<file path="src/rtl/alu_pkg.sv">
`default_nettype none
// =====================================================================
// alu_pkg : shared widths, buffer depth, flag bit positions, op modes.
// Rev 1.0
// =====================================================================
package alu_pkg;
  localparam int ALU_WIDTH = 16;
  localparam int BUF_DEPTH = 2;
  localparam int NUM_FLAGS = 4;

  localparam int FLAG_C = 0;
  localparam int FLAG_Z = 1;
  localparam int FLAG_N = 2;
  localparam int FLAG_V = 3;

  typedef logic [NUM_FLAGS-1:0] flags_t;

  typedef enum logic {
    OP_ADD = 1'b0,
    OP_SUB = 1'b1
  } alu_op_e;
endpackage
`default_nettype wire

</file>
<file path="src/rtl/alu_result_stage_if.sv">
`default_nettype none
// =====================================================================
// alu_result_stage_if : adder-result input and registered-result output.
// Rev 1.0
// =====================================================================
interface alu_result_stage_if #(
  parameter int WIDTH = alu_pkg::ALU_WIDTH
);
  logic             in_valid;
  logic             in_ready;
  logic [WIDTH-1:0] S;
  logic             cout;
  logic             M;
  logic             a_msb;
  logic             b_msb;
  logic             out_valid;
  logic             out_ready;
  logic [WIDTH-1:0] result;
  logic             carry;
  logic             zero;
  logic             negative;
  logic             overflow;

  modport master (
    output in_valid, S, cout, M, a_msb, b_msb, out_ready,
    input  in_ready, out_valid, result, carry, zero, negative, overflow
  );

  modport slave (
    input  in_valid, S, cout, M, a_msb, b_msb, out_ready,
    output in_ready, out_valid, result, carry, zero, negative, overflow
  );
endinterface
`default_nettype wire

</file>
<file path="src/rtl/alu_flag_gen.sv">
`default_nettype none
// =====================================================================
// alu_flag_gen : combinational carry/zero/negative/overflow from adder result.
// Rev 1.0
// =====================================================================
module alu_flag_gen
  import alu_pkg::*;
#(
  parameter int WIDTH = ALU_WIDTH
) (
  input  logic [WIDTH-1:0] S_i,
  input  logic             cout_i,
  input  logic             M_i,
  input  logic             a_msb_i,
  input  logic             b_msb_i,
  output flags_t           flags_o
);
  logic w_sign_flip;

  // b_msb is the pre-inversion sign, so subtract overflows on differing signs.
  assign w_sign_flip = (S_i[WIDTH-1] != a_msb_i);

  always_comb begin
    flags_o         = '0;
    flags_o[FLAG_C] = cout_i;
    flags_o[FLAG_Z] = (S_i == '0);
    flags_o[FLAG_N] = S_i[WIDTH-1];
    if (M_i == OP_SUB) begin
      flags_o[FLAG_V] = (a_msb_i != b_msb_i) && w_sign_flip;
    end else begin
      flags_o[FLAG_V] = (a_msb_i == b_msb_i) && w_sign_flip;
    end
  end
endmodule
`default_nettype wire

</file>
<file path="src/rtl/alu_result_stage.sv">
`default_nettype none
// =====================================================================
// alu_result_stage : 2-entry skid buffer registering adder result + flags.
// Optional macro ALU_RESULT_STAT_EN adds saturating ovf_count output. Rev 1.0
// =====================================================================
module alu_result_stage
  import alu_pkg::*;
#(
  parameter int WIDTH = ALU_WIDTH
) (
  input  logic              clk,
  input  logic              rst,
  alu_result_stage_if.slave bus
`ifdef ALU_RESULT_STAT_EN
  ,
  output logic [15:0]       ovf_count
`endif
);
  logic [1:0]       count_q, count_d;
  logic [WIDTH-1:0] head_res_q, head_res_d, tail_res_q, tail_res_d;
  flags_t           head_flg_q, head_flg_d, tail_flg_q, tail_flg_d;
  flags_t           w_flags;
  logic             w_push, w_pop, w_out_valid, w_in_ready;

  alu_flag_gen #(.WIDTH(WIDTH)) u_flag_gen (
    .S_i     (bus.S),
    .cout_i  (bus.cout),
    .M_i     (bus.M),
    .a_msb_i (bus.a_msb),
    .b_msb_i (bus.b_msb),
    .flags_o (w_flags)
  );

  assign w_out_valid = (count_q != 2'd0);
  assign w_in_ready  = (count_q < 2'(BUF_DEPTH));
  assign w_push      = bus.in_valid && w_in_ready;
  assign w_pop       = w_out_valid && bus.out_ready;

  always_comb begin
    head_res_d = head_res_q;
    head_flg_d = head_flg_q;
    tail_res_d = tail_res_q;
    tail_flg_d = tail_flg_q;
    count_d    = count_q + {1'b0, w_push} - {1'b0, w_pop};
    if (w_pop) begin
      head_res_d = tail_res_q;
      head_flg_d = tail_flg_q;
    end
    // New entry lands in the head when the buffer is (or is about to be) empty.
    if (w_push) begin
      if ((count_q == 2'd0) || ((count_q == 2'd1) && w_pop)) begin
        head_res_d = bus.S;
        head_flg_d = w_flags;
      end else begin
        tail_res_d = bus.S;
        tail_flg_d = w_flags;
      end
    end
  end

  always_ff @(posedge clk) begin
    if (rst) begin
      count_q    <= 2'd0;
      head_res_q <= '0;
      head_flg_q <= '0;
      tail_res_q <= '0;
      tail_flg_q <= '0;
    end else begin
      count_q    <= count_d;
      head_res_q <= head_res_d;
      head_flg_q <= head_flg_d;
      tail_res_q <= tail_res_d;
      tail_flg_q <= tail_flg_d;
    end
  end

  assign bus.in_ready  = w_in_ready;
  assign bus.out_valid = w_out_valid;
  assign bus.result    = w_out_valid ? head_res_q : '0;
  assign bus.carry     = w_out_valid && head_flg_q[FLAG_C];
  assign bus.zero      = w_out_valid && head_flg_q[FLAG_Z];
  assign bus.negative  = w_out_valid && head_flg_q[FLAG_N];
  assign bus.overflow  = w_out_valid && head_flg_q[FLAG_V];

`ifdef ALU_RESULT_STAT_EN
  logic [15:0] ovf_cnt_q;

  always_ff @(posedge clk) begin
    if (rst) begin
      ovf_cnt_q <= 16'h0000;
    end else if (w_push && w_flags[FLAG_V] && (ovf_cnt_q != 16'hFFFF)) begin
      ovf_cnt_q <= ovf_cnt_q + 16'h0001;
    end
  end

  assign ovf_count = ovf_cnt_q;
`endif
endmodule
`default_nettype wire

</file>
<file path="src/flat_wrapper.sv">
// flat-port wrapper written by rule: the top's interface ports become plain ports
module alu_result_stage_flat import alu_pkg::*;
#(
  parameter int WIDTH = ALU_WIDTH
)
  (clk, rst, bus_in_valid, bus_S, bus_cout, bus_M, bus_a_msb, bus_b_msb, bus_out_ready, bus_in_ready, bus_out_valid, bus_result, bus_carry, bus_zero, bus_negative, bus_overflow);
  alu_result_stage_if #(.WIDTH(WIDTH)) bus_i ();
  input  logic clk;
  input  logic rst;
  input wire logic [$bits(bus_i.in_valid)-1:0] bus_in_valid;
  input wire logic [$bits(bus_i.S)-1:0] bus_S;
  input wire logic [$bits(bus_i.cout)-1:0] bus_cout;
  input wire logic [$bits(bus_i.M)-1:0] bus_M;
  input wire logic [$bits(bus_i.a_msb)-1:0] bus_a_msb;
  input wire logic [$bits(bus_i.b_msb)-1:0] bus_b_msb;
  input wire logic [$bits(bus_i.out_ready)-1:0] bus_out_ready;
  output wire logic [$bits(bus_i.in_ready)-1:0] bus_in_ready;
  output wire logic [$bits(bus_i.out_valid)-1:0] bus_out_valid;
  output wire logic [$bits(bus_i.result)-1:0] bus_result;
  output wire logic [$bits(bus_i.carry)-1:0] bus_carry;
  output wire logic [$bits(bus_i.zero)-1:0] bus_zero;
  output wire logic [$bits(bus_i.negative)-1:0] bus_negative;
  output wire logic [$bits(bus_i.overflow)-1:0] bus_overflow;
  assign bus_i.in_valid = bus_in_valid;
  assign bus_i.S = bus_S;
  assign bus_i.cout = bus_cout;
  assign bus_i.M = bus_M;
  assign bus_i.a_msb = bus_a_msb;
  assign bus_i.b_msb = bus_b_msb;
  assign bus_i.out_ready = bus_out_ready;
  assign bus_in_ready = bus_i.in_ready;
  assign bus_out_valid = bus_i.out_valid;
  assign bus_result = bus_i.result;
  assign bus_carry = bus_i.carry;
  assign bus_zero = bus_i.zero;
  assign bus_negative = bus_i.negative;
  assign bus_overflow = bus_i.overflow;
  alu_result_stage #(.WIDTH(WIDTH)) u_core (.clk(clk), .rst(rst), .bus(bus_i));
endmodule
</file>
<file path="config.mk">
export PLATFORM = ihp-sg13g2
export DESIGN_NAME = alu_result_stage_flat
export DESIGN_NICKNAME = d
export VERILOG_FILES = /design/src/rtl/alu_pkg.sv /design/src/rtl/alu_result_stage_if.sv /design/src/rtl/alu_flag_gen.sv /design/src/rtl/alu_result_stage.sv /design/src/flat_wrapper.sv
export SDC_FILE = /design/constraint.sdc
export NUM_CORES = 1
export LEC_CHECK = 0
export BUFFER_PORTS_ARGS = -buffer_cell sg13g2_buf_2
export CORE_MARGIN = 24
export CORE_UTILIZATION = 55
export DETAILED_ROUTE_END_ITERATION = 6
export GPL_TIMING_DRIVEN = 0
export PLACE_DENSITY = 0.81
export SYNTH_ARGS = -nofsm -noshare
export SYNTH_HDL_FRONTEND = slang
export SYNTH_SLANG_ARGS = --single-unit
export TNS_END_PERCENT = 5
</file>
<file path="constraint.sdc">
create_clock -name clk -period 1.3 [get_ports clk]
set_input_delay 0 -clock clk [delete_from_list [all_inputs] [get_ports clk]]
set_output_delay 0 -clock clk [all_outputs]
set_load 0.1 [all_outputs]
</file>
<file path="ihp-sg13g2_excerpts/config.mk">
# Excerpt of ihp-sg13g2/config.mk
# The design's config.mk overrides what is set with ?=.
export DONT_USE_CELLS += \
sg13g2_lgcp_1 \
sg13g2_sighold \
sg13g2_slgcp_1 \
sg13g2_dfrbp_2
export IO_PLACER_V ?= Metal2
export IO_PLACER_H ?= Metal3
export MIN_ROUTING_LAYER    ?= Metal2
export MAX_ROUTING_LAYER    ?= Metal5
</file>
<file path="ihp-sg13g2_excerpts/tech.lef">
# Excerpt of ihp-sg13g2/lef/sg13g2_tech.lef
LAYER Metal2
  TYPE ROUTING ;
  DIRECTION VERTICAL ;
  PITCH 0.48 ;
  WIDTH 0.20 ;
END Metal2
LAYER Metal3
  TYPE ROUTING ;
  DIRECTION HORIZONTAL ;
  PITCH 0.42 ;
  WIDTH 0.20 ;
END Metal3
LAYER Metal4
  TYPE ROUTING ;
  DIRECTION VERTICAL ;
  PITCH 0.48 ;
  WIDTH 0.20 ;
END Metal4
LAYER Metal5
  TYPE ROUTING ;
  DIRECTION HORIZONTAL ;
  PITCH 0.42 ;
  WIDTH 0.20 ;
END Metal5
# Excerpt of ihp-sg13g2/lef/sg13g2_stdcell.lef
SITE CoreSite
  CLASS CORE ;
  SIZE 0.48 BY 3.78 ;
END CoreSite
</file>
<file path="ihp-sg13g2_excerpts/setRC.tcl">
# Excerpt of ihp-sg13g2/setRC.tcl
# kohm/um and pF/um, for estimates until the routed wires are extracted.
set_layer_rc -layer Metal2 -resistance 2.53519E-03 -capacitance 1.69121E-04
set_layer_rc -layer Metal3 -resistance 1.54329E-03 -capacitance 1.82832E-04
set_layer_rc -layer Metal4 -resistance 6.31424E-04 -capacitance 1.66454E-04
set_layer_rc -layer Metal5 -resistance 6.84051E-04 -capacitance 8.57431E-05
set_wire_rc -signal -resistance 2.07259E-03 -capacitance 1.73072E-04
set_wire_rc -clock -resistance 2.48603E-03 -capacitance 1.44812E-04
</file>
<file path="ihp-sg13g2_excerpts/cells.lib">
/* An excerpt, not the whole library; the values are those that the flow read. Cells: for some kinds
   of gate, the type with the most instances after synthesis of the first run. It also covers part
   of the worst setup path after layout of the first run. Delay tables are given for some arcs of
   that path, cut to the rows and columns near its slews and loads. The other tables are samples,
   cut to their first index points. Other cells, attributes and tables are omitted. */
/* ihp-sg13g2/lib/sg13g2_stdcell_typ_1p20V_25C.lib */
library (sg13g2_stdcell_typ_1p20V_25C) {
  delay_model : table_lookup;
  capacitive_load_unit (1,pf);
  leakage_power_unit : "1pW";
  time_unit : "1ns";
  voltage_unit : "1V";
  input_threshold_pct_fall : 50;
  input_threshold_pct_rise : 50;
  nom_temperature : 25;
  nom_voltage : 1.2;
  output_threshold_pct_fall : 50;
  output_threshold_pct_rise : 50;
  slew_lower_threshold_pct_fall : 20;
  slew_lower_threshold_pct_rise : 20;
  slew_upper_threshold_pct_fall : 80;
  slew_upper_threshold_pct_rise : 80;
  operating_conditions (sg13g2_stdcell_typ_1p20V_25C) {
    process : 1;
    temperature : 25;
    voltage : 1.2;
  }
  lu_table_template (TIMING_DELAY_7x7ds1) {
    variable_1 : input_net_transition;
    variable_2 : total_output_net_capacitance;
  }
  power_lut_template (passive_POWER_7x1ds1) {
    variable_1 : input_transition_time;
  }
  cell (sg13g2_a21oi_1) {
    area : 9.072;
    cell_leakage_power : 114.477;
    pin (Y) {
      direction : "output";
      function : "!((A1*A2)+B1)";
    }
    pin (A1) {
      direction : "input";
      capacitance : 0.00301392;
      rise_capacitance : 0.00298592;
      fall_capacitance : 0.00304192;
    }
    pin (A2) {
      direction : "input";
      capacitance : 0.00304949;
      rise_capacitance : 0.00309582;
      fall_capacitance : 0.00300316;
    }
    pin (B1) {
      direction : "input";
      capacitance : 0.00287829;
      rise_capacitance : 0.0029488;
      fall_capacitance : 0.00280779;
    }
  }
  cell (sg13g2_buf_4) {
    area : 14.5152;
    pin (X) {
      direction : "output";
      function : "A";
      timing () {
        related_pin : "A";
        timing_sense : positive_unate;
        timing_type : combinational;
        cell_rise (TIMING_DELAY_7x7ds1) {
          index_1 ("0.0186, 0.0966, 0.174");
          index_2 ("0.001, 0.0936");
          values ( \
            "0.0708627, 0.146472", \
            "0.112562, 0.189354", \
            "0.142069, 0.221334" \
          );
        }
      }
    }
    pin (A) {
      direction : "input";
      capacitance : 0.00370215;
      rise_capacitance : 0.0038592;
      fall_capacitance : 0.00354511;
    }
  }
  cell (sg13g2_buf_8) {
    area : 23.5872;
    pin (X) {
      direction : "output";
      function : "A";
      timing () {
        related_pin : "A";
        timing_sense : positive_unate;
        timing_type : combinational;
        cell_rise (TIMING_DELAY_7x7ds1) {
          index_1 ("0.0186, 0.0966, 0.174");
          index_2 ("0.001, 0.1872, 0.312");
          values ( \
            "0.0558704, 0.128711, 0.172578", \
            "0.0936785, 0.167695, 0.211413", \
            "0.118276, 0.194256, 0.23788" \
          );
        }
      }
    }
    pin (A) {
      direction : "input";
      capacitance : 0.00856578;
      rise_capacitance : 0.00870885;
      fall_capacitance : 0.00842272;
    }
  }
  cell (sg13g2_dfrbpq_1) {
    area : 48.9888;
    cell_leakage_power : 510.516;
    pin (Q) {
      direction : "output";
      function : "IQ";
      timing () {
        related_pin : "CLK";
        timing_sense : non_unate;
        timing_type : rising_edge;
        cell_rise (TIMING_DELAY_7x7ds1) {
          index_1 ("0.0186, 0.0966");
          index_2 ("0.001, 0.0234");
          values ( \
            "0.156312, 0.221556", \
            "0.193883, 0.259702" \
          );
        }
      }
    }
    pin (CLK) {
      direction : "input";
      capacitance : 0.00276968;
      rise_capacitance : 0.00296935;
      fall_capacitance : 0.00253673;
      internal_power () {
        rise_power (passive_POWER_7x1ds1) {
          index_1 ("0.0186, 0.0966");
          values ( \
            "0.0110468, 0.0106605" \
          );
        }
      }
    }
    pin (D) {
      direction : "input";
      capacitance : 0.00141962;
      rise_capacitance : 0.00140953;
      fall_capacitance : 0.00142972;
    }
    pin (RESET_B) {
      direction : "input";
      capacitance : 0.00508666;
      rise_capacitance : 0.00509659;
      fall_capacitance : 0.00507838;
    }
    ff (IQ,IQN) {
      clear : "RESET_B'";
      clocked_on : "CLK";
      next_state : "D";
    }
  }
  cell (sg13g2_nand2_1) {
    area : 7.2576;
    cell_leakage_power : 81.2456;
    pin (Y) {
      direction : "output";
      function : "!(A*B)";
    }
    pin (A) {
      direction : "input";
      capacitance : 0.00288593;
      rise_capacitance : 0.00292764;
      fall_capacitance : 0.00284422;
    }
    pin (B) {
      direction : "input";
      capacitance : 0.00297812;
      rise_capacitance : 0.00309603;
      fall_capacitance : 0.0028602;
    }
  }
  cell (sg13g2_nand2b_1) {
    area : 9.072;
    pin (Y) {
      direction : "output";
      function : "!(!A_N*B)";
      timing () {
        related_pin : "A_N";
        timing_sense : positive_unate;
        timing_type : combinational;
        cell_rise (TIMING_DELAY_7x7ds1) {
          index_1 ("0.0186, 0.0966, 0.174");
          index_2 ("0.001, 0.0234");
          values ( \
            "0.0520899, 0.117563", \
            "0.0854411, 0.151485", \
            "0.106475, 0.173123" \
          );
        }
      }
    }
    pin (A_N) {
      direction : "input";
      capacitance : 0.00224218;
      rise_capacitance : 0.0022721;
      fall_capacitance : 0.00221226;
    }
    pin (B) {
      direction : "input";
      capacitance : 0.00302537;
      rise_capacitance : 0.00314371;
      fall_capacitance : 0.00290704;
    }
  }
  cell (sg13g2_nor2_1) {
    area : 7.2576;
    cell_leakage_power : 82.9235;
    pin (Y) {
      direction : "output";
      function : "!(A+B)";
      timing () {
        related_pin : "B";
        timing_sense : negative_unate;
        timing_type : combinational;
        cell_rise (TIMING_DELAY_7x7ds1) {
          index_1 ("0.0186, 0.0966");
          index_2 ("0.001, 0.0234");
          values ( \
            "0.0354437, 0.167884", \
            "0.0583183, 0.203188" \
          );
        }
      }
    }
    pin (A) {
      direction : "input";
      capacitance : 0.00304068;
      rise_capacitance : 0.00301218;
      fall_capacitance : 0.00306918;
    }
    pin (B) {
      direction : "input";
      capacitance : 0.00291906;
      rise_capacitance : 0.00299277;
      fall_capacitance : 0.00284534;
    }
  }
  cell (sg13g2_o21ai_1) {
    area : 9.072;
    pin (Y) {
      direction : "output";
      function : "!((A1+A2)*B1)";
      timing () {
        related_pin : "A2";
        timing_sense : negative_unate;
        timing_type : combinational;
        cell_fall (TIMING_DELAY_7x7ds1) {
          index_1 ("0.0186, 0.0966");
          index_2 ("0.001, 0.0234");
          values ( \
            "0.0393224, 0.133673", \
            "0.0625656, 0.168741" \
          );
        }
      }
    }
    pin (A1) {
      direction : "input";
      capacitance : 0.00337155;
      rise_capacitance : 0.00346418;
      fall_capacitance : 0.00327892;
    }
    pin (A2) {
      direction : "input";
      capacitance : 0.0033406;
      rise_capacitance : 0.00352754;
      fall_capacitance : 0.00315366;
    }
    pin (B1) {
      direction : "input";
      capacitance : 0.00320963;
      rise_capacitance : 0.00329962;
      fall_capacitance : 0.00311964;
    }
  }
}
</file>
Word-level counts from Yosys, hierarchy flattened
Cells that the tools add are included.
{ "classes": {"addsub": 2, "n_eq_ne": 4, "reduce_logical": 14, "muxes": 8, "magnitude_cmp": 1, "bitwise_logic": 1} }
{ "op_table": {"columns": ["op", "n"], "rows": [
  ["16-bit 2-to-1 mux", 4],
  ["16-bit zero test", 1],
  ["4-bit 2-to-1 mux", 3],
  ["1-bit logical AND", 9],
  ["2-bit by 1-bit adder with 2-bit output", 1],
  ["2-bit by 1-bit == test with 1-bit output (second input constant)", 1],
  ["2-bit zero test", 1],
  ["2-bit < comparator (second input constant)", 1],
  ["1-bit inequality test", 2],
  ["2-bit AND reduction", 1],
  ["2-bit nonzero test", 1],
  ["2-bit by 1-bit subtractor with 2-bit output", 1],
  ["1-bit == test", 1],
  ["1-bit logical OR", 1],
  ["1-bit 2-to-1 mux", 1],
  ["1-bit NOT", 1]
]} }
{ "word_totals": {"in_bits": 24, "reg_bits": 42, "word_cells": 35, "out_inout_bits": 22} }

Logic depth before layout (Yosys ltp)
Gate-level depths: netlist of the first run.
{ "depth": {"ltp_word": 6, "mapped_depth": 6, "mapped_depth_nobuf": 4} }

Modules after synthesis
From an unflattened synthesis of the first run, not the netlist that was laid out.
{ "unflattened": {"hier_cells": 257, "hier_area_um2": 3960.8} }
{ "modules_own_cells": {"columns": ["module", "cells_per_inst", "seq_area_each_um2", "area_per_inst_um2", "instances"], "rows": [
  ["alu_result_stage", 246, 2057.5, 3793.9, 1],
  ["alu_flag_gen", 11, 0.0, 166.9, 1]
]} }

Worst setup path before layout of the first run
Ideal clock, no wire load.
{ "synth_timing": {"kind": "reg-to-output", "start": "register u_core.count_q[1]", "end": "output bus_carry", "slack_ns": 0.273, "arrival_ns": 1.027, "stages_incl_launch_ff": 4, "required_time_ns": 1.300, "n_path_buf": 1, "cell_sequence": "dfrbpq_1 nor2_1 buf_1 nor2b_1"} }
{ "synth_via": {"elab_chain_cells": 2} }
{ "synth_rtl": {"columns": ["item", "line_no", "text"], "rows": [
  ["start: declaration", "alu_result_stage.sv:19", "logic [1:0] count_q, count_d;"],
  ["start signal: assignment", "alu_result_stage.sv:69", "count_q <= count_d;"],
  ["2-bit nonzero test", "alu_result_stage.sv:34", "assign w_out_valid = (count_q != 2'd0);"],
  ["1-bit logical AND", "alu_result_stage.sv:80", "assign bus.carry = w_out_valid && head_flg_q[FLAG_C];"],
  ["end: declaration", "flat_wrapper.sv:20", "output wire logic [$bits(bus_i.carry)-1:0] bus_carry;"]
]} }
Every way passes these cells.

Final worst setup path of the first run
{ "layout_timing": {"start": "register u_core.count_q[0]", "end": "register u_core.head_res_q[10]"} }
{ "layout_via": {"elab_chain_cells": 6, "word_cells_on_any_way": 11, "classes_between": "order compare: 1; eq/ne: 1; mux: 3; reduce/logical: 6"} }
{ "layout_rtl": {"columns": ["item", "line_no", "text"], "rows": [
  ["2-bit nonzero test", "alu_result_stage.sv:34", null],
  ["1-bit logical AND", "alu_result_stage.sv:37", "assign w_pop = w_out_valid && bus.out_ready;"],
  ["1-bit logical AND", "alu_result_stage.sv:51", "if ((count_q == 2'd0) || ((count_q == 2'd1) && w_pop)) begin"],
  ["1-bit logical OR", "alu_result_stage.sv:51", null],
  ["16-bit 2-to-1 mux", "alu_result_stage.sv:51", null],
  ["16-bit 2-to-1 mux (*)", "alu_result_stage.sv:50", "if (w_push) begin"],
  ["end signal: assignment", "alu_result_stage.sv:70", "head_res_q <= head_res_d;"],
  ["end: declaration", "alu_result_stage.sv:20", "logic [WIDTH-1:0] head_res_q, head_res_d, tail_res_q, tail_res_d;"]
]} }
Every way passes the cells marked *; elsewhere a longest branch is shown, timed or not.
A chain may end at the register's enable or synchronous reset.

Cells and area after synthesis of the first run, for the excerpt's cell types
{ "synth_cells_by_type": {"columns": ["lib_cell", "n", "area_um2"], "rows": [
  ["dfrbpq_1", 41, 2008.5],
  ["nor2_1", 41, 297.6],
  ["nand2_1", 38, 275.8],
  ["a21oi_1", 24, 217.7],
  ["o21ai_1", 20, 181.4],
  ["buf_8", 6, 141.5],
  ["buf_4", 2, 29.0],
  ["nand2b_1", 1, 9.1],
  ["other types (14)", 68, 792.9],
  ["total", 241, 3953.6]
]} }

Cell delays on the worst setup path of the routed design of the first run
Extracted parasitics: loads include the wires, and delays are computed at the effective capacitance, not at the whole load.
{ "layout_launch": {"kind": "reg-to-reg", "launch_clock_arrival_ns": 0.2278} }
{ "layout_path_arcs": {"columns": ["lib_cell", "arc", "edges", "wire_delay_in_ns", "input_transition_ns", "fanout", "load_pF", "cell_delay_ns"], "rows": [
  ["dfrbpq_1", "CLK -> Q", "rise -> rise", 0.0000, 0.0452, 4, 0.0181, 0.2188],
  ["nor2b_2", "B_N -> Y", "rise -> rise", 0.0002, 0.0812, 3, 0.0123, 0.1424],
  ["nand2b_1", "A_N -> Y", "rise -> rise", 0.0001, 0.0676, 1, 0.0109, 0.1022],
  ["buf_8", "A -> X", "rise -> rise", 0.0001, 0.0620, 3, 0.0129, 0.0816],
  ["buf_2", "A -> X", "rise -> rise", 0.0001, 0.0220, 8, 0.0441, 0.1232],
  ["buf_4", "A -> X", "rise -> rise", 0.0002, 0.0983, 3, 0.0188, 0.1279],
  ["buf_4", "A -> X", "rise -> rise", 0.0003, 0.0380, 8, 0.0446, 0.1167],
  ["o21ai_1", "A2 -> Y", "rise -> fall", 0.0003, 0.0594, 1, 0.0039, 0.0644],
  ["nor2_1", "B -> Y", "fall -> rise", 0.0000, 0.0608, 1, 0.0074, 0.0878]
]} }
{ "layout_path_end": {"arrival_ns": 1.2943, "required_time_ns": 1.3975, "slack_ns": 0.1032} }

==> impl_metrics.yaml, run 1 <==
route:
  ant_nets: 0
  metal2_length_mm: 4.678
  wl_per_cell_um: 22.92
  num_vias: 1982
  metal3_length_mm: 3.777
  routed_wl_mm: 8.687
  route.detailed.drc: 0
  dr_wl_metal4_um: 231
  drt_pre_antenna_iters: 4
  drt_iter0_markers: 127
  routed_via_density: 5.230
global_route:
  grt-ovfl-total: 0
  grt_pass1_vias: 2089
  track_usage: 0.07065
  antenna_found_initial: 0
  grt_pass1_wl_mm: 13.70
  grt_max_degree: 9
power:
  p_int_mw: 2.252
  peakVddDrop_uv: 4234
  seq_power_share: 0.633
  switching_share: 0.2098
  power_mw: 2.851
  powerDensity_mw_per_mm2: 537.7
  pwr-share-comb: 0.165
  p_clk_frac: 0.202
  power.net_switching_mw: 0.5981
  leakage_nw: 123.7
synthesis:
  synthTopCellsByCount: "dfrbpq_1 (41), nor2_1 (41), nand2_1 (38)"
  synth_cell_types: 22
  synth_area_per_cell_um2: 16.40
  synth_area_mm2: 0.003954
  yosysWarnings: 1
  synth_top_area_frac: 0.5080
  synthCells: 241
  yosysTopAreaCell: "dfrbpq_1"
  synth_area_leaders: "dfrbpq_1 (51%), mux2_1 (8.7%), nor2_1 (7.5%)"
  synth_seq_cells: 41
  synth-main-ff-cell: "dfrbpq_1"
  yosysSeqAreaShare: 0.5080
place:
  placed_cell_area_mm2: 0.004759
  gp_congestion: 0.4829
  place_ws_ns: -0.1349
  portBuffers: 44
  place_hpwl_mm: 6.761
  place_inst: 341
outcome:
  outcome: "finished clean"
clock_network:
  cts_max_level: 3
  cts.clk_slew.worst_paths_ns: 0.05
  clkLatencyLatePin_ns: 0.23
  clock_path_buffers: 2
  clock-root-buffer: "buf_4"
  cts_made_buffers: 9
  tritoncts: "built"
  clock_sinks: 41
worst_setup_path:
  cp-start-kind: "flop"
  worstPathRequired_ns: 1.40
  worstSetupEndpointType: "flop"
  slowest_stage: "dfrbpq_1"
  arrival_ns: 1.29
  crit_fanout: 8
  path_class: "reg -> reg"
  worstPathCellList: "nor2b_2, nand2b_1, buf_8, buf_2, buf_4, buf_4, o21ai_1, nor2_1"
  cpMostUsedCell: "buf_4"
  slowest_delay_ns: 0.22
die:
  coreArea_mm2: 0.006706
  n_tap_cell: 0
  rows: 21
  die-height_um: 132.8
  start_util: 0.5896
  die_w_um: 132.8
  die-area_mm2: 0.01763
  ioPinCount: 46
cells_and_area:
  drive_gt1_frac: 0.2084
  area_growth_pct: 34.10
  fill_cells: 286
  antennaDiodeCount: 0
  instances_no_fill: 379
  final_area_mm2: 0.005302
  nets: 398
sta:
  timing.fmax_mhz: 835.5
  setup_viol: 0
  slew_violations: 0
  fin_worst_skew_ns: 0.005685
  finalHoldViolations: 0
  timing.final.crit_period_ns: 1.197
  rsz0062_at_grt: "no"
  setup_slack_ns: 0.1032
  relSlewSlack: 0.9031
  drv_fanout: 0
  worst_slew_pin_slew_ns: 0.2430
  timing.final.crit_share: 0.9206
  setup_tns_ns: 0
worst_hold_path:
  hold_path_class: "in -> reg"
job:
  max-cap-violations: 0
==> cells in the final DEF (no fill, tap or decap), types with 13 or more instances in the layout <==
master and count:
buf_2 54, buf_1 13, nor2_1 41, o21ai_1 20, nor2b_1 23, buf_4 14, nand2_1 38, dfrbpq_1 41
tiehi 41, dlygate4sd3_1 19, a21oi_1 24, mux2_1 19
==> layout make-up <==
class,count,area (um^2),share of cell area
multi-input combinational,179,1691,0.3190
timing repair buffer,82,885.4,0.1670
tie,41,297.6,0.05613
sequential,41,2009,0.3788
inverter,5,27.22,0.005133
clock inverter,7,38.10,0.007187
clock buffer,9,130.6,0.02464
buffer,15,223.2,0.04209
==> path summary, 6_finish.rpt <==
check / end / depth (start not counted) / start / slack (ns)
worst max-delay path: u_core.head_res_q[10] / 8 / u_core.count_q[0] / 0.10
worst min-delay path: u_core.count_q[0] / 4 / bus_out_ready / 0.13
worst max register to register: u_core.head_res_q[10] / 8 / u_core.count_q[0] / 0.10
worst min register to register: u_core.head_flg_q[2] / 2 / u_core.head_flg_q[2] / 0.29
==> power groups by stage <==
stage               clock [mW]  combinational [mW]  sequential [mW]
global placement             0               0.398             1.82
detailed placement           0               0.422             1.83
CTS                      0.584               0.463             1.80
finish                   0.576               0.472             1.80
global route             0.637               0.508             1.81
floorplan                    0               0.308             1.82
==> cell families (layout without fill, tap and decap cells) <==
group / count (synthesis) / in the layout / share of synthesized area
muxes: 19 / 19 / 0.08720
other: 1 / 41 / 0.001836
buffers and inverters: 20 / 118 / 0.06333
xor gates and xnor gates: 1 / 1 / 0.003671
AOI/OAI and AO/OA: 44 / 44 / 0.1010
DFF: 41 / 41 / 0.5080
and+or+nand+nor: 115 / 115 / 0.2350
==> metrics by stage <==
step           utilization  hold WS, ns
2_1_floorplan            -       0.1058
3_3_place_gp        0.6924       0.1776
3_5_place_dp        0.7097       0.1862
4_1_cts             0.7863       0.1201
5_1_grt             0.7906       0.1453
6_report            0.7906       0.1279
==> routing by layer <==
metal,global-route usage,part of all wire
Metal2,0.1849,0.54
Metal3,0.1067,0.43
Metal4,0,0.027
Metal5,0,0
==> registers in the layout, summed over array words and instances (netlist names) <==
register and cells:
u_core.head_flg_q 4, u_core.count_q 2, u_core.tail_flg_q 4, u_core.head_res_q 16
u_core.tail_res_q 15
==> worst max-delay path: cells and delay by family, from the launching register on <==
family | cells | cell delay, ns
AO/OA/AOI/OAI | 1 | 0.06
buffers and inverters | 4 | 0.45
flip-flops | 1 | 0.22
AND/OR/NAND/NOR | 3 | 0.33
==> timing repair <==
action                                 4_1_cts  5_1_grt
gates resized for setup                      4       10
setup buffers                                3        0
pin swaps                                    1        0
setup endpoints to repair                   23       32
endpoints found under the hold margin       28        0
hold buffers                                19        0
No activity file was read; power rests on OpenSTA's default activity.
==> run 2: changes to the inputs <==
--- a/config.mk
+++ b/config.mk
@@ -13,5 +13,6 @@
 export PLACE_DENSITY = 0.81
 export SYNTH_ARGS = -nofsm -noshare
 export SYNTH_HDL_FRONTEND = slang
+export SYNTH_HIERARCHICAL = 1
 export SYNTH_SLANG_ARGS = --single-unit
 export TNS_END_PERCENT = 5
==> impl_metrics.yaml, run 2 <==
synthesis:
  synthTopCellsByCount: "nand2_1 (60), a21oi_1 (44), dfrbpq_1 (42)"
  yosysMostFrequentCell: "nand2_1"
  synth_area_per_cell_um2: 15.41
  yosysTopAreaCell: "dfrbpq_1"
  synth_top_area_frac: 0.5195
  synthCells: 257
  yosysWarnings: 5
  synth_seq_cells: 42
  synth-main-ff-cell: "dfrbpq_1"
  synth_area_leaders: "dfrbpq_1 (52%), nand2_1 (11%), a21oi_1 (10%)"
  synth_cell_types: 22
  synth_area_mm2: 0.003961
  yosysSeqAreaShare: 0.5195
sta:
  slew_violations: 0
  drv_fanout: 0
  relSlewSlack: 0.9100
  fin_worst_skew_ns: 0.006953
  setup_tns_ns: 0
  setup_viol: 0
  holdWs_ns: 0.06655
  finalHoldViolations: 0
  rsz0062_at_grt: "yes"
  timing.final.crit_period_ns: 1.234
  timing.final.crit_share: 0.9496
  worst_slew_pin_slew_ns: 0.2256
  timing.fmax_mhz: 810.1
  setup_slack_ns: 0.06556
place:
  gp_congestion: 0.4998
  place_hpwl_mm: 7.217
  place_ws_ns: -0.06949
  portBuffers: 43
clock_network:
  cts.clk_slew.worst_paths_ns: 0.05
  cts_made_buffers: 9
  clkLatencyLatePin_ns: 0.23
  clock_path_buffers: 2
  clock_sinks: 42
  clock-root-buffer: "buf_4"
  tritoncts: "built"
  cts_max_level: 3
cells_and_area:
  final_common_cell: "nand2_1"
  antennaDiodeCount: 0
  largestRegisters: "u_core/head_res_q: 16 flops, u_core/tail_res_q: 16 flops"
  drive_gt1_frac: 0.1781
  utilization: 0.7854
  final_cell_mix: "nand2_1 (60), buf_2 (51), a21oi_1 (44)"
  nets: 413
  area_growth_pct: 32.98
worst_setup_path:
  arrival_ns: 1.31
  cp-start-kind: "flop"
  path_class: "reg -> reg"
  worstSetupEndpointType: "flop"
  worstPathRequired_ns: 1.38
  crit_fanout: 8
global_route:
  grt_pass1_wl_mm: 14.43
  antenna_found_initial: 0
  grt_pass1_vias: 2144
  gr-usage-metal4: 0.005222
  track_usage: 0.07439
  grt_max_degree: 9
  grtUsagemetal2: 0.1883
  grt_use_metal3: 0.1134
  grt-busiest-layer: "Metal2"
  grt-ovfl-total: 0
die:
  n_tap_cell: 0
  die_w_um: 132.9
  coreArea_mm2: 0.006706
  die-area_mm2: 0.01765
  start_util: 0.5906
  die-height_um: 132.9
  rows: 21
  ioPinCount: 46
power:
  powerDensity_mw_per_mm2: 545.0
  peakVddDrop_uv: 2472
  power_mw: 2.871
  leakage_nw: 116.8
route:
  ant_nets: 0
  routed_wl_mm: 9.460
  wl_per_cell_um: 24.07
  drt_pre_antenna_iters: 4
  routed_via_density: 5.478
  route.detailed.drc: 0
  drt_iter0_markers: 123
  num_vias: 2153
outcome:
  outcome: "finished clean"
job:
  max-cap-violations: 0
worst_hold_path:
  hold_path_class: "in -> reg"
-- run 2: power by group --
part | switching, mW | internal [mW]
Sequential | 0.0143 | 1.83
Clock | 0.305 | 0.268
Combinational | 0.297 | 0.156
Total | 0.616 | 2.25
-- run 2: final timing paths --
kind	start	to	slack (ns)	cells past startpoint
max reg2reg	u_core/count_q[1]	u_core/head_res_q[2]	0.07	7
max	u_core/count_q[1]	u_core/head_res_q[2]	0.07	7
min reg2reg	u_core/tail_res_q[0]	u_core/tail_res_q[0]	0.31	2
min	bus_out_ready	u_core/count_q[1]	0.07	4
-- run 2: what timing repair did --
item                                   CTS  global route
setup buffers                            0             0
pin swaps                                0             1
endpoints found under the hold margin   36             0
gates resized for setup                  1             5
setup endpoints to repair                8            23
hold buffers                            19             0
-- run 2: routing by layer --
metal	vias to the layer above	wire length, um
Metal1	1112	-
Metal2	946	4672
Metal3	93	4039
Metal4	2	722
Metal5	-	26
-- run 2: cells by family (layout without fill, tap and decap cells) --
logic type	Yosys count	after routing	share of synthesized area
buffers and inverters	46	141	0.08429
DFF	42	42	0.5195
and+or+nand+nor	101	101	0.2089
xor gates and xnor gates	1	1	0.003665
other	1	42	0.001832
AOI/OAI and AO/OA	64	64	0.1727
muxes	2	2	0.009162
-- run 2: layout make-up --
| class | instances | area (um^2) |
|---|---|---|
| clock buffer | 9 | 130.6 |
| clock inverter | 6 | 32.66 |
| sequential | 42 | 2058 |
| timing repair buffer | 80 | 840.1 |
| fill | 312 | 1439 |
| multi-input combinational | 168 | 1568 |
| inverter | 25 | 136.1 |
| buffer | 21 | 197.8 |
| tie | 42 | 304.8 |
-- run 2: stage by stage --
step,area [um^2],cells
2_1_floorplan,4258,298
3_3_place_gp,4648,341
3_5_place_dp,4779,359
4_1_cts,5255,393
5_1_grt,5267,393
6_report,5267,393
-- run 2: worst max-delay path: stages (launching register included) --
cell and delay, ns:
dfrbpq_1 0.23, nor2_2 0.13, mux2_1 0.13, buf_2 0.11, buf_8 0.09, buf_1 0.17
a21oi_1 0.07, a221oi_1 0.16
==> run 3: changes to the inputs <==
==> constraint.sdc (replaced) <==
create_clock -name clk -period 1.2 [get_ports clk]
set_input_delay 0 -clock clk [delete_from_list [all_inputs] [get_ports clk]]
set_output_delay 0 -clock clk [all_outputs]
set_load 0.1 [all_outputs]
==> impl_metrics.yaml, run 3 (synthesis gave the netlist of run 2 again) <==
outcome:
  outcome: "finished clean"
die:
  die-height_um: 132.9
  die-area_mm2: 0.01765
  die_w_um: 132.9
  n_tap_cell: 0
  rows: 21
  coreArea_mm2: 0.006706
  start_util: 0.5906
  ioPinCount: 46
clock_network:
  clkLatencyLatePin_ns: 0.23
  clock_sinks: 42
  clock_path_buffers: 2
  cts_max_level: 3
  cts.clk_slew.worst_paths_ns: 0.05
  cts_setup_buffers: 0
  cts_made_buffers: 9
  tritoncts: "built"
  clock-root-buffer: "buf_4"
route:
  route.detailed.drc: 0
  num_vias: 2194
  ant_nets: 0
  drt_pre_antenna_iters: 4
  topRoutingLayerUsed: "Metal5"
  routed_wl_mm: 9.708
  routed_via_density: 5.583
  metal2_length_mm: 4.922
  wl_per_cell_um: 24.70
  drt_iter0_markers: 123
  dr_wl_metal4_um: 683
  metal3_length_mm: 4.092
global_route:
  grt_max_degree: 9
  grt-ovfl-total: 0
  grt_pass1_wl_mm: 14.49
  antenna_found_initial: 0
  track_usage: 0.07501
  grt_pass1_vias: 2154
cells_and_area:
  fill_cells: 305
  final_cell_mix: "nand2_1 (60), buf_2 (50), a21oi_1 (44)"
  final_common_cell: "nand2_1"
  drive_gt1_frac: 0.2010
  antennaDiodeCount: 0
  seqCellArea_mm2: 0.002061
  multiInputGateArea_mm2: 0.001571
  area_growth_pct: 34.40
  largestRegisters: "u_core/head_res_q: 16 flops, u_core/tail_res_q: 16 flops"
  nets: 413
  instances_no_fill: 393
  utilization: 0.7938
sta:
  setup_slack_ns: 0.05172
  fin_worst_skew_ns: 0.007030
  rsz0062_at_grt: "no"
  setup_tns_ns: 0
  slew_violations: 0
  timing.final.crit_share: 0.9569
  finalHoldViolations: 0
  setup_viol: 0
  timing.fmax_mhz: 870.9
  drv_fanout: 0
  worst_slew_pin_slew_ns: 0.2187
  timing.final.crit_period_ns: 1.148
  relSlewSlack: 0.9128
place:
  place_inst: 359
  gp_congestion: 0.4998
  portBuffers: 43
  place_ws_ns: -0.1695
  place_hpwl_mm: 7.217
worst_setup_path:
  worstSetupEndpointType: "flop"
  cp-start-kind: "flop"
  crit_fanout: 8
  worstPathRequired_ns: 1.31
  path_class: "reg -> reg"
  arrival_ns: 1.26
worst_hold_path:
  hold_path_class: "in -> reg"
power:
  powerDensity_mw_per_mm2: 589.1
  leakage_nw: 115.0
  peakVddDrop_uv: 4276
job:
  max-cap-violations: 0
[run 3: path summary, 6_finish.rpt]
path | startpoint | end | slack (ns) | cells after the start
worst min register to register | u_core/tail_res_q[0] | u_core/tail_res_q[0] | 0.31 | 2
worst max-delay path | u_core/count_q[1] | u_core/head_res_q[11] | 0.05 | 7
worst min-delay path | bus_in_valid | u_core/count_q[0] | 0.05 | 4
worst max register to register | u_core/count_q[1] | u_core/head_res_q[11] | 0.05 | 7
[run 3: per-stage QoR]
stage / hold WS [ns] / instance area, um^2 / power, mW
2_1_floorplan: 0.1058 / 4258 / 2.318
3_3_place_gp: 0.1854 / 4648 / 2.429
3_5_place_dp: 0.1928 / 4779 / 2.466
4_1_cts: 0.04285 / 5273 / 3.118
5_1_grt: 0.05775 / 5323 / 3.241
6_report: 0.04595 / 5323 / 3.136
[run 3: routing by layer]
metal	global-route usage	vias to the layer above
Metal1	-	1113
Metal3	0.1162	100
Metal2	0.1901	979
Metal5	0	-
Metal4	0.002611	2
[run 3: cell type report]
type	count	area share
Buffer	21	0.03749
Inverter	25	0.02556
Clock buffer	9	0.02454
Tie cell	42	0.05726
Clock inverter	6	0.006135
Sequential cell	42	0.3872
Multi-Input combinational cell	168	0.2952
Timing Repair Buffer	80	0.1667
[run 3: worst max-delay path, stage by stage (launching register included)]
cell and delay [ns]:
dfrbpq_2 0.21, nor2_2 0.11, mux2_1 0.19, buf_2 0.11, buf_8 0.09, buf_2 0.12, a21oi_1 0.10, a221oi_1 0.09
[run 3: report_power, final]
part           switching (mW)  internal [mW]
Combinational           0.327          0.181
Clock                   0.338          0.291
Sequential             0.0157           1.98
[run 3: repair_timing]
item / in CTS / in global routing
endpoints found under the setup margin: 32 / 34
gates resized for setup: 9 / 13
hold endpoints to repair: 36 / 0
cloned: 0 / 0
pin swaps: 0 / 5
hold buffers: 19 / 0
